==> config.mk <==
export PLATFORM = ihp-sg13g2
export DESIGN_NAME = prime_trial_ctrl_flat
export DESIGN_NICKNAME = d
export VERILOG_FILES = /design/src/rtl/prime_trial_ctrl_pkg.sv /design/src/rtl/prime_trial_ctrl_if.sv /design/src/rtl/prime_trial_ctrl.sv /design/src/flat_wrapper.sv
export SDC_FILE = /design/constraint.sdc
export NUM_CORES = 1
export LEC_CHECK = 0
export BUFFER_PORTS_ARGS = -buffer_cell sg13g2_buf_2
export CAP_MARGIN = 10
export CORE_MARGIN = 20
export CORE_UTILIZATION = 50
export CTS_BUF_LIST = sg13g2_buf_8 sg13g2_buf_16
export DETAILED_ROUTE_END_ITERATION = 10
export PLACE_DENSITY_LB_ADDON = 0.2
export SLEW_MARGIN = 10
export SYNTH_ARGS = -nofsm -noshare
export SYNTH_HDL_FRONTEND = slang
export SYNTH_SLANG_ARGS = --single-unit
==> constraint.sdc <==
create_clock -name clk -period 3.95 [get_ports clk]
set_input_delay 0.5925 -clock clk [delete_from_list [all_inputs] [get_ports clk]]
set_output_delay 0.5925 -clock clk [all_outputs]
set_load 0.01 [all_outputs]
==> src/rtl/prime_trial_ctrl_pkg.sv <==
// Shared definitions for the trial-division primality controller.
// Build option: PRIME_TRIAL_CTRL_ODD_SKIP_EN. When it is defined, divisors run
// 2,3,5,7,... (only odd divisors after 2). When it is not defined, divisors run 2,3,4,5,...
package prime_trial_ctrl_pkg;

   // Controller states
   typedef enum logic [2:0] {
      ST_IDLE  = 3'd0,
      ST_CHECK = 3'd1,
      ST_ISSUE = 3'd2,
      ST_WAIT  = 3'd3,
      ST_DONE  = 3'd4
   } state_t;

   // First trial divisor, and the step from 2 to 3
   localparam int unsigned FIRST_DIVISOR = 2;
   localparam int unsigned STEP_UNIT     = 1;

   // Step used once the divisor has passed 2
`ifdef PRIME_TRIAL_CTRL_ODD_SKIP_EN
   localparam int unsigned STEP_AFTER_TWO = 2;
`else
   localparam int unsigned STEP_AFTER_TWO = 1;
`endif

   // Increment that follows the current divisor
   function automatic int unsigned divisor_step(input int unsigned d);
      return (d == FIRST_DIVISOR) ? STEP_UNIT : STEP_AFTER_TWO;
   endfunction

endpackage

==> src/rtl/prime_trial_ctrl_if.sv <==
// Stream signals of the primality controller: candidate in, result out,
// and the request/response pair to the external divider.
// master = the controller, slave = the environment (source, sink, divider).
interface prime_trial_ctrl_if #(
   parameter int unsigned nbits = 16
);
   // candidate stream
   logic [nbits-1:0] in_n;
   logic             in_val;
   logic             in_rdy;
   // result stream
   logic             out_is_prime;
   logic [nbits-1:0] out_trials;
   logic             out_val;
   logic             out_rdy;
   // divider request / response
   logic [nbits-1:0] div_opa;
   logic [nbits-1:0] div_opb;
   logic             div_istream_val;
   logic             div_istream_rdy;
   logic [nbits-1:0] div_result;
   logic             div_ostream_val;
   logic             div_ostream_rdy;

   modport master (
      input  in_n, in_val, out_rdy, div_istream_rdy, div_result, div_ostream_val,
      output in_rdy, out_is_prime, out_trials, out_val,
             div_opa, div_opb, div_istream_val, div_ostream_rdy
   );

   modport slave (
      output in_n, in_val, out_rdy, div_istream_rdy, div_result, div_ostream_val,
      input  in_rdy, out_is_prime, out_trials, out_val,
             div_opa, div_opb, div_istream_val, div_ostream_rdy
   );
endinterface

==> src/rtl/prime_trial_ctrl.sv <==
// Trial-division primality controller. It latches a candidate N and issues
// N mod d to an external divider for d = 2, 3, ... while d*d <= N. It stops
// at the first zero remainder. Build option PRIME_TRIAL_CTRL_ODD_SKIP_EN
// skips even divisors after 2. The result does not change; only the trial
// count does.
module prime_trial_ctrl
   import prime_trial_ctrl_pkg::*;
#(
   parameter int unsigned nbits = 16
) (
   input logic               clk,
   input logic               reset,
   prime_trial_ctrl_if.master bus
);

   localparam logic [nbits-1:0] W_TWO = nbits'(FIRST_DIVISOR);

   state_t r_state;
   state_t w_state_nxt;

   logic [nbits-1:0]   r_n;
   logic [nbits-1:0]   r_d;
   logic [nbits-1:0]   r_trials;
   logic               r_prime;

   logic [2*nbits-1:0] w_d_wide;
   logic [2*nbits-1:0] w_n_wide;
   logic [2*nbits-1:0] w_dsq;
   logic               w_n_small;
   logic               w_d_past_root;
   logic [nbits-1:0]   w_step;

   logic               w_in_rdy;
   logic               w_out_val;
   logic               w_req_val;
   logic               w_rsp_rdy;
   logic               w_in_fire;
   logic               w_req_fire;
   logic               w_rsp_fire;
   logic               w_out_fire;
   logic               w_rem_zero;

   // The square is computed at twice the operand width, so d*d never wraps.
   assign w_d_wide      = {{nbits{1'b0}}, r_d};
   assign w_n_wide      = {{nbits{1'b0}}, r_n};
   assign w_dsq         = w_d_wide * w_d_wide;
   assign w_n_small     = (r_n < W_TWO);
   assign w_d_past_root = (w_dsq > w_n_wide);
   assign w_step        = nbits'(divisor_step(int'(r_d)));
   assign w_rem_zero    = (bus.div_result == '0);

   // Each handshake qualifier is active in exactly one state.
   assign w_in_rdy   = (r_state == ST_IDLE);
   assign w_req_val  = (r_state == ST_ISSUE);
   assign w_rsp_rdy  = (r_state == ST_WAIT);
   assign w_out_val  = (r_state == ST_DONE);

   assign w_in_fire  = w_in_rdy  & bus.in_val;
   assign w_req_fire = w_req_val & bus.div_istream_rdy;
   assign w_rsp_fire = w_rsp_rdy & bus.div_ostream_val;
   assign w_out_fire = w_out_val & bus.out_rdy;

   assign bus.in_rdy          = w_in_rdy;
   assign bus.out_val         = w_out_val;
   assign bus.out_is_prime    = r_prime;
   assign bus.out_trials      = r_trials;
   assign bus.div_istream_val = w_req_val;
   assign bus.div_ostream_rdy = w_rsp_rdy;
   assign bus.div_opa         = r_n;
   assign bus.div_opb         = r_d;

   // State register
   always_ff @(posedge clk) begin
      if (reset) begin
         r_state <= ST_IDLE;
      end else begin
         r_state <= w_state_nxt;
      end
   end

   // Next-state selection
   always_comb begin
      w_state_nxt = r_state;
      unique case (r_state)
         ST_IDLE: begin
            if (w_in_fire) w_state_nxt = ST_CHECK;
         end
         ST_CHECK: begin
            if (w_n_small || w_d_past_root) w_state_nxt = ST_DONE;
            else                            w_state_nxt = ST_ISSUE;
         end
         ST_ISSUE: begin
            if (w_req_fire) w_state_nxt = ST_WAIT;
         end
         ST_WAIT: begin
            if (w_rsp_fire) w_state_nxt = w_rem_zero ? ST_DONE : ST_CHECK;
         end
         ST_DONE: begin
            if (w_out_fire) w_state_nxt = ST_IDLE;
         end
         default: w_state_nxt = ST_IDLE;
      endcase
   end

   // Candidate, divisor, trial count and result registers
   always_ff @(posedge clk) begin
      if (reset) begin
         r_n      <= '0;
         r_d      <= '0;
         r_trials <= '0;
         r_prime  <= 1'b0;
      end else begin
         unique case (r_state)
            ST_IDLE: begin
               if (w_in_fire) begin
                  r_n      <= bus.in_n;
                  r_d      <= W_TWO;
                  r_trials <= '0;
                  r_prime  <= 1'b0;
               end
            end
            ST_CHECK: begin
               // Composite results leave r_prime at the 0 loaded on accept.
               if (!w_n_small && w_d_past_root) r_prime <= 1'b1;
            end
            ST_ISSUE: begin
               if (w_req_fire) r_trials <= r_trials + 1'b1;
            end
            ST_WAIT: begin
               if (w_rsp_fire && !w_rem_zero) r_d <= r_d + w_step;
            end
            default: begin
            end
         endcase
      end
   end

endmodule

==> src/flat_wrapper.sv <==
// flat-port wrapper written by rule: the top's interface ports become plain ports
module prime_trial_ctrl_flat import prime_trial_ctrl_pkg::*;
#(
   parameter int unsigned nbits = 16
)
  (clk, reset, bus_in_n, bus_in_val, bus_out_rdy, bus_div_istream_rdy, bus_div_result, bus_div_ostream_val, bus_in_rdy, bus_out_is_prime, bus_out_trials, bus_out_val, bus_div_opa, bus_div_opb, bus_div_istream_val, bus_div_ostream_rdy);
  prime_trial_ctrl_if #(.nbits(nbits)) bus_i ();
  input logic clk;
  input logic reset;
  input wire logic [$bits(bus_i.in_n)-1:0] bus_in_n;
  input wire logic [$bits(bus_i.in_val)-1:0] bus_in_val;
  input wire logic [$bits(bus_i.out_rdy)-1:0] bus_out_rdy;
  input wire logic [$bits(bus_i.div_istream_rdy)-1:0] bus_div_istream_rdy;
  input wire logic [$bits(bus_i.div_result)-1:0] bus_div_result;
  input wire logic [$bits(bus_i.div_ostream_val)-1:0] bus_div_ostream_val;
  output wire logic [$bits(bus_i.in_rdy)-1:0] bus_in_rdy;
  output wire logic [$bits(bus_i.out_is_prime)-1:0] bus_out_is_prime;
  output wire logic [$bits(bus_i.out_trials)-1:0] bus_out_trials;
  output wire logic [$bits(bus_i.out_val)-1:0] bus_out_val;
  output wire logic [$bits(bus_i.div_opa)-1:0] bus_div_opa;
  output wire logic [$bits(bus_i.div_opb)-1:0] bus_div_opb;
  output wire logic [$bits(bus_i.div_istream_val)-1:0] bus_div_istream_val;
  output wire logic [$bits(bus_i.div_ostream_rdy)-1:0] bus_div_ostream_rdy;
  assign bus_i.in_n = bus_in_n;
  assign bus_i.in_val = bus_in_val;
  assign bus_i.out_rdy = bus_out_rdy;
  assign bus_i.div_istream_rdy = bus_div_istream_rdy;
  assign bus_i.div_result = bus_div_result;
  assign bus_i.div_ostream_val = bus_div_ostream_val;
  assign bus_in_rdy = bus_i.in_rdy;
  assign bus_out_is_prime = bus_i.out_is_prime;
  assign bus_out_trials = bus_i.out_trials;
  assign bus_out_val = bus_i.out_val;
  assign bus_div_opa = bus_i.div_opa;
  assign bus_div_opb = bus_i.div_opb;
  assign bus_div_istream_val = bus_i.div_istream_val;
  assign bus_div_ostream_rdy = bus_i.div_ostream_rdy;
  prime_trial_ctrl #(.nbits(nbits)) u_core (.clk(clk), .reset(reset), .bus(bus_i));
endmodule
# After elaboration in Yosys (flattened, before gate mapping)
# Index checks and enable logic that the tools add are counted.
[word_totals]
register_bits = 52
memories = 0
latchBits = 0
romBits = 0
output_inout_bits = 53
ramBits = 0
word_cells = 55
[op_classes]
n_div = 0
n_shift = 0
n_reduce_logical = 15
n_mux = 16
mul = 1
magnitude_cmp = 2
n_eq_ne = 10
bitwise = 4
n_addsub = 2
[op_table]
columns = ["op", "n"]
rows = [
  ["$mux 16", 4],
  ["$pmux 16 s2", 2],
  ["$add 16x1->16 const B", 2],
  ["$gt 32x16->1", 1],
  ["$mul 16x16->32", 1],
  ["$mux 3", 6],
  ["$logic_not 16->1", 1],
  ["$lt 16x2->1 const B", 1],
  ["$pmux 3 s5", 1],
  ["$ne 2x2->1 const B", 5],
  ["$reduce_and 3->1", 3],
  ["$eq 3x2->1 const B", 2],
  ["$reduce_bool 2->1", 3],
  ["$and 1x1->1", 4],
  ["$reduce_and 4->1", 1],
  ["$eq 3x1->1 const B", 1],
  ["$eq 3x3->1 const B", 1],
  ["$logic_not 3->1", 1],
  ["$logic_and 1x1->1", 2],
  ["$logic_not 1->1", 2],
  ["$mux 1", 2],
  ["$ne 2x1->1 const B", 1],
  ["$pmux 1 s2", 1],
  ["$reduce_and 2->1", 1],
  ["$logic_or 1x1->1", 1],
]

# Depth between registers and ports, before layout
# Gate-level depths: netlist of run 1.
[logic_depth]
depth_word = 5
mapped_depth = 32
mapped_depth_nobuf = 22

# Worst setup path before layout of run 1
# No wires, ideal clock.
[synth_timing]
kind = "register to register"
startpoint = "register u_core.r_d[10] (netlist: u_core.bus.div_opb[10])"
endpoint = "register u_core.r_prime (netlist: u_core.bus.out_is_prime)"
n_path_buf = 7
setup_ns = 0.122
path_slack_ns = 0.330
path_stages_with_launch = 30
arrival_time_ns = 3.497
path_cell_list = "dfrbpq_1 > buf_4 > buf_8 > nand2_1 > xor2_1 > xor2_1 > buf_2 > xnor2_1 > buf_4 > mux2_1 > a221oi_1 > a21o_1 > buf_2 > nand2_1 > buf_4 > xor2_1 > xnor2_1 > xnor2_1 > buf_2 > o21ai_1 > nand2_1 > a221oi_1 > o21ai_1 > xor2_1 > nand3_1 > nor4_1 > nand4_1 > nor3_2 > o21ai_1 > nor2b_1"
[synth_between]
elab_chain_cells = 5
[synth_rtl]
columns = ["item", "line", "source"]
rows = [
  ["start, declared", "prime_trial_ctrl.sv:22", "logic [nbits-1:0] r_d;"],
  ["start signal, assigned", "prime_trial_ctrl.sv:130", "if (w_rsp_fire && !w_rem_zero) r_d <= r_d + w_step;"],
  ["$mul 16x16->32", "prime_trial_ctrl.sv:46", "assign w_dsq = w_d_wide * w_d_wide;"],
  ["$gt 32x16->1", "prime_trial_ctrl.sv:48", "assign w_d_past_root = (w_dsq > w_n_wide);"],
  ["$logic_and 1x1->1", "prime_trial_ctrl.sv:124", "if (!w_n_small && w_d_past_root) r_prime <= 1'b1;"],
  ["$ne 2x1->1 (no source line)", "-", ""],
  ["$reduce_and 3->1 (no source line)", "-", ""],
  ["end signal, assigned", "prime_trial_ctrl.sv:111", "r_prime <= 1'b0;"],
  ["end signal, assigned", "prime_trial_ctrl.sv:119", "r_prime <= 1'b0;"],
  ["end signal, assigned", "prime_trial_ctrl.sv:124", ""],
  ["end, declared", "prime_trial_ctrl.sv:24", "logic r_prime;"],
]
# No other way between the ends.
# A chain may end at the register's enable or synchronous reset.

# Worst setup path after layout of run 1
[layout_timing]
startpoint = "register u_core.r_d[3] (netlist: u_core.bus.div_opb[3])"
endpoint = "register u_core.r_state[2]"
[layout_between]
elab_chain_cells = 5
[layout_rtl]
columns = ["item", "line", "source"]
rows = [
  ["$mul 16x16->32", "prime_trial_ctrl.sv:46", ""],
  ["$gt 32x16->1", "prime_trial_ctrl.sv:48", ""],
  ["$logic_or 1x1->1", "prime_trial_ctrl.sv:89", "if (w_n_small || w_d_past_root) w_state_nxt = ST_DONE;"],
  ["$mux 3", "prime_trial_ctrl.sv:89", ""],
  ["$pmux 3 s5", "prime_trial_ctrl.sv:84", "unique case (r_state)"],
  ["end signal, assigned", "prime_trial_ctrl.sv:77", "r_state <= w_state_nxt;"],
  ["end, declared", "prime_trial_ctrl.sv:18", "state_t r_state;"],
]
# No other way between the ends.

==> reports/qor.txt, run 1 <==
num ports: 91
Routed Antenna Nets: 0
worst hold path class: reg -> reg
Remaining DRCs: 0
worst skew pair latency: 0.19 ns
Unique masters post-synth: 41
post-synthesis register bit count: 52
Tap Cells: 0
Min Hold Slack: 0.332 ns
maximum clock rate: 249 MHz
synthesized area per cell: 11.1 um^2
Main synth FF type: dfrbpq_1
CP most frequent cell: xor2_1
final worst slack: -0.0581 ns
vias in the first global route: 19.4k
Area growth, synth to finish: 10.4%
Worst Path Buf+Inv: 8
most frequent cells after synthesis: nand2_1 (333), o21ai_1 (232), nor2_1 (228)
worst r2r path cells: 28
routed vias/inst: 6.64
type of the worst setup path: reg -> reg
port bufs: 90
Antenna diodes: 0
worst endpoint data arrival time: 4.05 ns
CTS Buf Count: 9
Yosys top cell by area: xnor2_1
hold buffers post-CTS: 0
Final Max Slew Viols: 0
Synth area leaders: xnor2_1 (9.6%), dfrbpq_1 (8.1%), nand2_1 (7.7%)
critical path endpoint category: flop
CP peak stage delay: 0.29 ns
GRT Overall Usage: 12.3%
Reg clk slew, reported paths: 0.05 ns
Initial Util: 51.0%
largest net degree at the start of global routing: 9
GR peak layer: Metal2
CTS sink cnt: 52
CP max-delay cell: a221oi_1
Die ar.: 0.0844 mm^2
Final min period: 4.01 ns
unrepaired setup endpoints after global routing: true
cell with the most instances after synthesis: nand2_1
Core Box Area: 0.0614 mm^2
Synthesis Warnings: 1
CTS tree: built
multi-input logic area: 0.0245 mm^2
CTS root buf: buf_8
vias: 21.9k
Post-Syn Instances: 2,819
max-fanout violation count: 0
Static Leak: 1800 nW
CP Data Required Time: 3.99 ns
Die W: 290 um
routability congestion estimate: 0.565
hpwl dp: 68.1 mm
num rows: 65
max-cap violations: 0
hold path depth: 2
Max-slew headroom: 83.8%
failing checks: setup timing
worst slew pin tran: 0.405 ns
result of the run: complete, but fails checks
Metal4 GRT Util: 0.899%
htree depth: 3
Final Cycle Share: 101%
Clock Skew: 0.0123 ns
clock buffer depth: 2
family with the most delay on the worst path: compound AO/OA/AOI/OAI gates
Routed WL per cell: 25.4 um
fillers: 3,783
global-route wire length before repair: 127 mm
VDD IR max: 6.56 mV
pwr dens: 48.9 mW/mm^2
Storage cell area: 0.00257 mm^2
Initial DRC Count: 1,631
share of layout cells above drive strength 1: 12.2%
Critical Path Source Type: flop
Setup Viol. Count Final: 3
WL final: 83.8 mm
critical path depth: 28
Congestion Overflow GR: 0
share of the synthesized area in the top cell type: 9.63%
mapped cell area: 0.0314 mm^2
initial antenna violation count: 0
post-synthesis sequential area ratio: 8.12%
die height: 290 um
Nets: 3,332
Metal3 Use GR: 17.7%
critical-path maximum fanout: 7
final hold violations: 0
final core occ: 56.3%
Pre-antenna DRT Iters: 5
Metal2 usage: 32.1%
## path summary, 6_finish.rpt
check                   startpoint                    end  slack (ns)
max          u_core.bus.div_opb[3]      u_core.r_state[2]       -0.06
min          u_core.bus.div_opa[1]  u_core.bus.div_opa[1]        0.33
max reg2reg  u_core.bus.div_opb[3]      u_core.r_state[2]       -0.06
min reg2reg  u_core.bus.div_opa[1]  u_core.bus.div_opa[1]        0.33
## cell families (layout without fill, tap and decap cells)
| family | count (synthesis) | count (layout) | synth area share [%] |
|---|---|---|---|
| compound gates | 696 | 696 | 23.0 |
| xor+xnor | 313 | 313 | 14.5 |
| buf+inv | 427 | 853 | 14.7 |
| flops | 52 | 52 | 8.12 |
| mux | 70 | 70 | 4.11 |
| other cells | 1 | 52 | 0.0231 |
| simple gates | 1260 | 1260 | 35.6 |
## flip-flops by register name, indices dropped and copies added, names as in the netlist
name and count:
u_core.bus.div_opa 16, u_core.bus.div_opb 16, u_core.bus.out_trials 16, u_core.r_state 3
u_core.bus.out_is_prime 1
## report_power, final
part | switching, mW | total (mW) | internal [mW]
combinational | 0.314 | 0.512 | 0.198
sequential | 0.0543 | 0.851 | 0.796
clock | 0.157 | 0.330 | 0.172
## placed cells by master, fill, tap and decap left out, drive strengths merged
| master | Yosys | layout |
|---|---|---|
| nand2 | 348 | 348 |
| mux2 | 69 | 69 |
| or2 | 56 | 56 |
| inv | 69 | 73 |
| xor2 | 105 | 105 |
| nor2 | 233 | 233 |
| dfrbpq | 52 | 52 |
| and2 | 99 | 99 |
| nand4 | 70 | 70 |
| nor3 | 84 | 84 |
| nor2b | 53 | 53 |
| mux4 | 1 | 1 |
| o21ai | 232 | 232 |
| a21o | 83 | 83 |
| a21oi | 207 | 207 |
| buf | 358 | 780 |
| nand3b | 27 | 27 |
| and3 | 29 | 29 |
| xnor2 | 208 | 208 |
| nor4 | 39 | 39 |
| a22oi | 105 | 105 |
| or4 | 5 | 5 |
| or3 | 15 | 15 |
| and4 | 24 | 24 |
| nand2b | 57 | 57 |
| tiehi | 1 | 52 |
| nand3 | 121 | 121 |
| a221oi | 69 | 69 |
## per-layer routing
layer	routed length [um]	up-vias
Metal5	180	-
Metal4	7180	26
Metal3	33800	1161
Metal2	42700	10100
Metal1	-	10600
## area by class of cell
type / instances / area share, %
multi-input combinational: 2339 / 70.8
timing repair buffer: 771 / 18.9
sequential: 52 / 7.42
inverter: 69 / 1.11
tie: 52 / 1.09
clock buffer: 9 / 0.613
clock inverter: 4 / 0.0629
## per-stage QoR
stage	instances	worst slack (ns)	area [um^2]	power, mW	TNS, ns
6_report	3296	-0.0581	34600	1.69	-0.129
3_3_place_gp	3072	-0.173	32200	1.35	-0.475
4_1_cts	3178	0.00484	33400	1.69	0
2_1_floorplan	2870	0.330	31700	1.17	0
3_5_place_dp	3072	-0.213	32200	1.36	-0.630
5_1_grt	3296	-0.315	34600	1.77	-0.929
## tightest hold or removal path, stage by stage, from the launching register on
cell and delay [ns]:
dfrbpq_1 0.20, nand2_1 0.04, a21oi_1 0.06
## timing repair
action                     in CTS  in global routing
setup endpoints to repair       3                  3
setup buffers                  93                119
hold endpoints to repair        0                  0
pin swaps                      91                144
resized for setup              47                101
(Power assumes the default switching activity.)
==> run 2: changes to the inputs <==
clock period = 3.3 ns   (was 3.95 ns; I/O delays follow)
==> run 2 against run 1 <==
Largest power group unchanged. Largest cell class unchanged. Power rose by 21%. Highest routed layer unchanged. Final area rose by 16%. The run still ends with setup timing unresolved. Via count rose by 12%.
==> reports/qor.txt, run 2 (synthesis results as in run 1) <==
result of the run: complete, but fails checks
failing checks: setup timing
unrepaired setup endpoints after global routing: true
largest net degree at the start of global routing: 9
DRT Metal2 WL: 46.0 mm
final core occ: 65.3%
hold buffers post-CTS: 0
hpwl dp: 75.1 mm
critical-path maximum fanout: 6
clock buffer depth: 2
global-route wire length before repair: 142 mm
maximum clock rate: 256 MHz
GRT Overall Usage: 13.6%
Worst R2R Start: u_core.bus.div_opb[5]
final worst slack: -0.608 ns
final instance area: 0.0401 mm^2
Hold Path Origin: u_core.bus.div_opa[0]
Min Hold Slack: 0.323 ns
Congestion Overflow GR: 0
htree depth: 3
Reg clk slew, reported paths: 0.04 ns
Routed WL per cell: 22.9 um
max-fanout violation count: 0
vias: 24.4k
Remaining DRCs: 0
Area growth, synth to finish: 27.9%
max-cap violations: 0
routed vias/inst: 6.20
Initial DRC Count: 2,022
overall power: 2.05 mW
most frequent cells in the layout: buf_1 (1,037), nand2_1 (307), buf_2 (283), o21ai_1 (232), nor2_1 (223)
CTS root buf: buf_8
critical path endpoint category: flop
Initial Util: 51.0%
pwr dens: 51.2 mW/mm^2
WL final: 90.1 mm
CP peak stage delay: 0.24 ns
CTS sink cnt: 52
Final Cycle Share: 118%
Tap Cells: 0
post-route setup TNS: -1.80 ns
crit path launch: u_core.bus.div_opb[5]
vias in the first global route: 22.2k
share of layout cells above drive strength 1: 12.9%
worst slew pin tran: 0.333 ns
routability congestion estimate: 0.533
Final Max Slew Viols: 0
Max-slew headroom: 86.7%
num rows: 65
Die W: 290 um
port bufs: 90
Metal4 WL: 9.51 mm
worst hold path class: reg -> reg
VDD IR max: 3.33 mV
Antenna diodes: 0
Area after DPL: 0.0381 mm^2
worst endpoint data arrival time: 3.96 ns
worst skew pair latency: 0.19 ns
Core Box Area: 0.0614 mm^2
Final min period: 3.91 ns
CTS Buf Count: 9
CP max-delay cell: xor2_1
worst r2r path cells: 27
Setup Viol. Count Final: 3
die height: 290 um
hold path depth: 2
fillers: 3,538
num ports: 91
CP Data Required Time: 3.35 ns
final hold violations: 0
type of the worst setup path: reg -> reg
Static Leak: 1530 nW
Nets: 3,972
initial antenna violation count: 0
Routed Antenna Nets: 0
WL Metal3: 34.3 mm
commonest non-fill, non-tap cell in the layout: buf_1
Die ar.: 0.0844 mm^2
CTS tree: built
Pre-antenna DRT Iters: 5
Clock Skew: 0.0128 ns
Critical Path Source Type: flop
## run 2: critical path: cells and delay by family (launching register included)
kind	cells	cell delay, ns
AOI/OAI and AO/OA	9	1.02
xor gates and xnor gates	4	0.75
buffers and inverters	6	0.68
DFF	1	0.20
and+or+nand+nor	8	1.13
## run 2: layer usage
| metal | part of all wire (%) | track usage [%] | vias up |
|---|---|---|---|
| Metal5 | 0.23 | 0.0932 | - |
| Metal4 | 11 | 1.12 | 16 |
| Metal3 | 38 | 18.4 | 1489 |
| Metal2 | 51 | 36.8 | 11000 |
| Metal1 | - | - | 11900 |
## run 2: what timing repair did
item | 4_1_cts | 5_1_grt
endpoints found under the setup margin | 3 | 3
setup buffers | 111 | 34
resized for setup | 132 | 16
pin swaps | 171 | 79
## run 2: final cells by class
cell class,instances,area [um^2],area share [%]
multi-input cells,2339,24500,61.1
repair buffers,1411,12000,30.0
flip-flops and latches,52,2570,6.41
inverters,69,381,0.950
tie cells,52,377,0.941
clock buffers,9,212,0.529
clock inverters,6,32.7,0.0814
## run 2: stage by stage
step / instances / setup slack (ns)
CTS: 3904 / -0.479
floorplan: 2870 / -0.237
global placement: 3779 / -0.635
finish: 3938 / -0.608
global route: 3938 / -0.913
detailed placement: 3780 / -0.696
## run 2: path summary, 6_finish.rpt
kind	end	slack, ns
worst max-delay path	u_core.r_state[2]	-0.61
worst max register to register	u_core.r_state[2]	-0.61
worst min register to register	u_core.bus.div_opa[0]	0.32
worst min-delay path	u_core.bus.div_opa[0]	0.32
## run 2: report_power, final
group          switching (mW)  internal (mW)  total (mW)
clock                   0.188          0.207       0.396
sequential             0.0579          0.952        1.01
combinational           0.377          0.270       0.648
total                   0.623           1.43        2.05
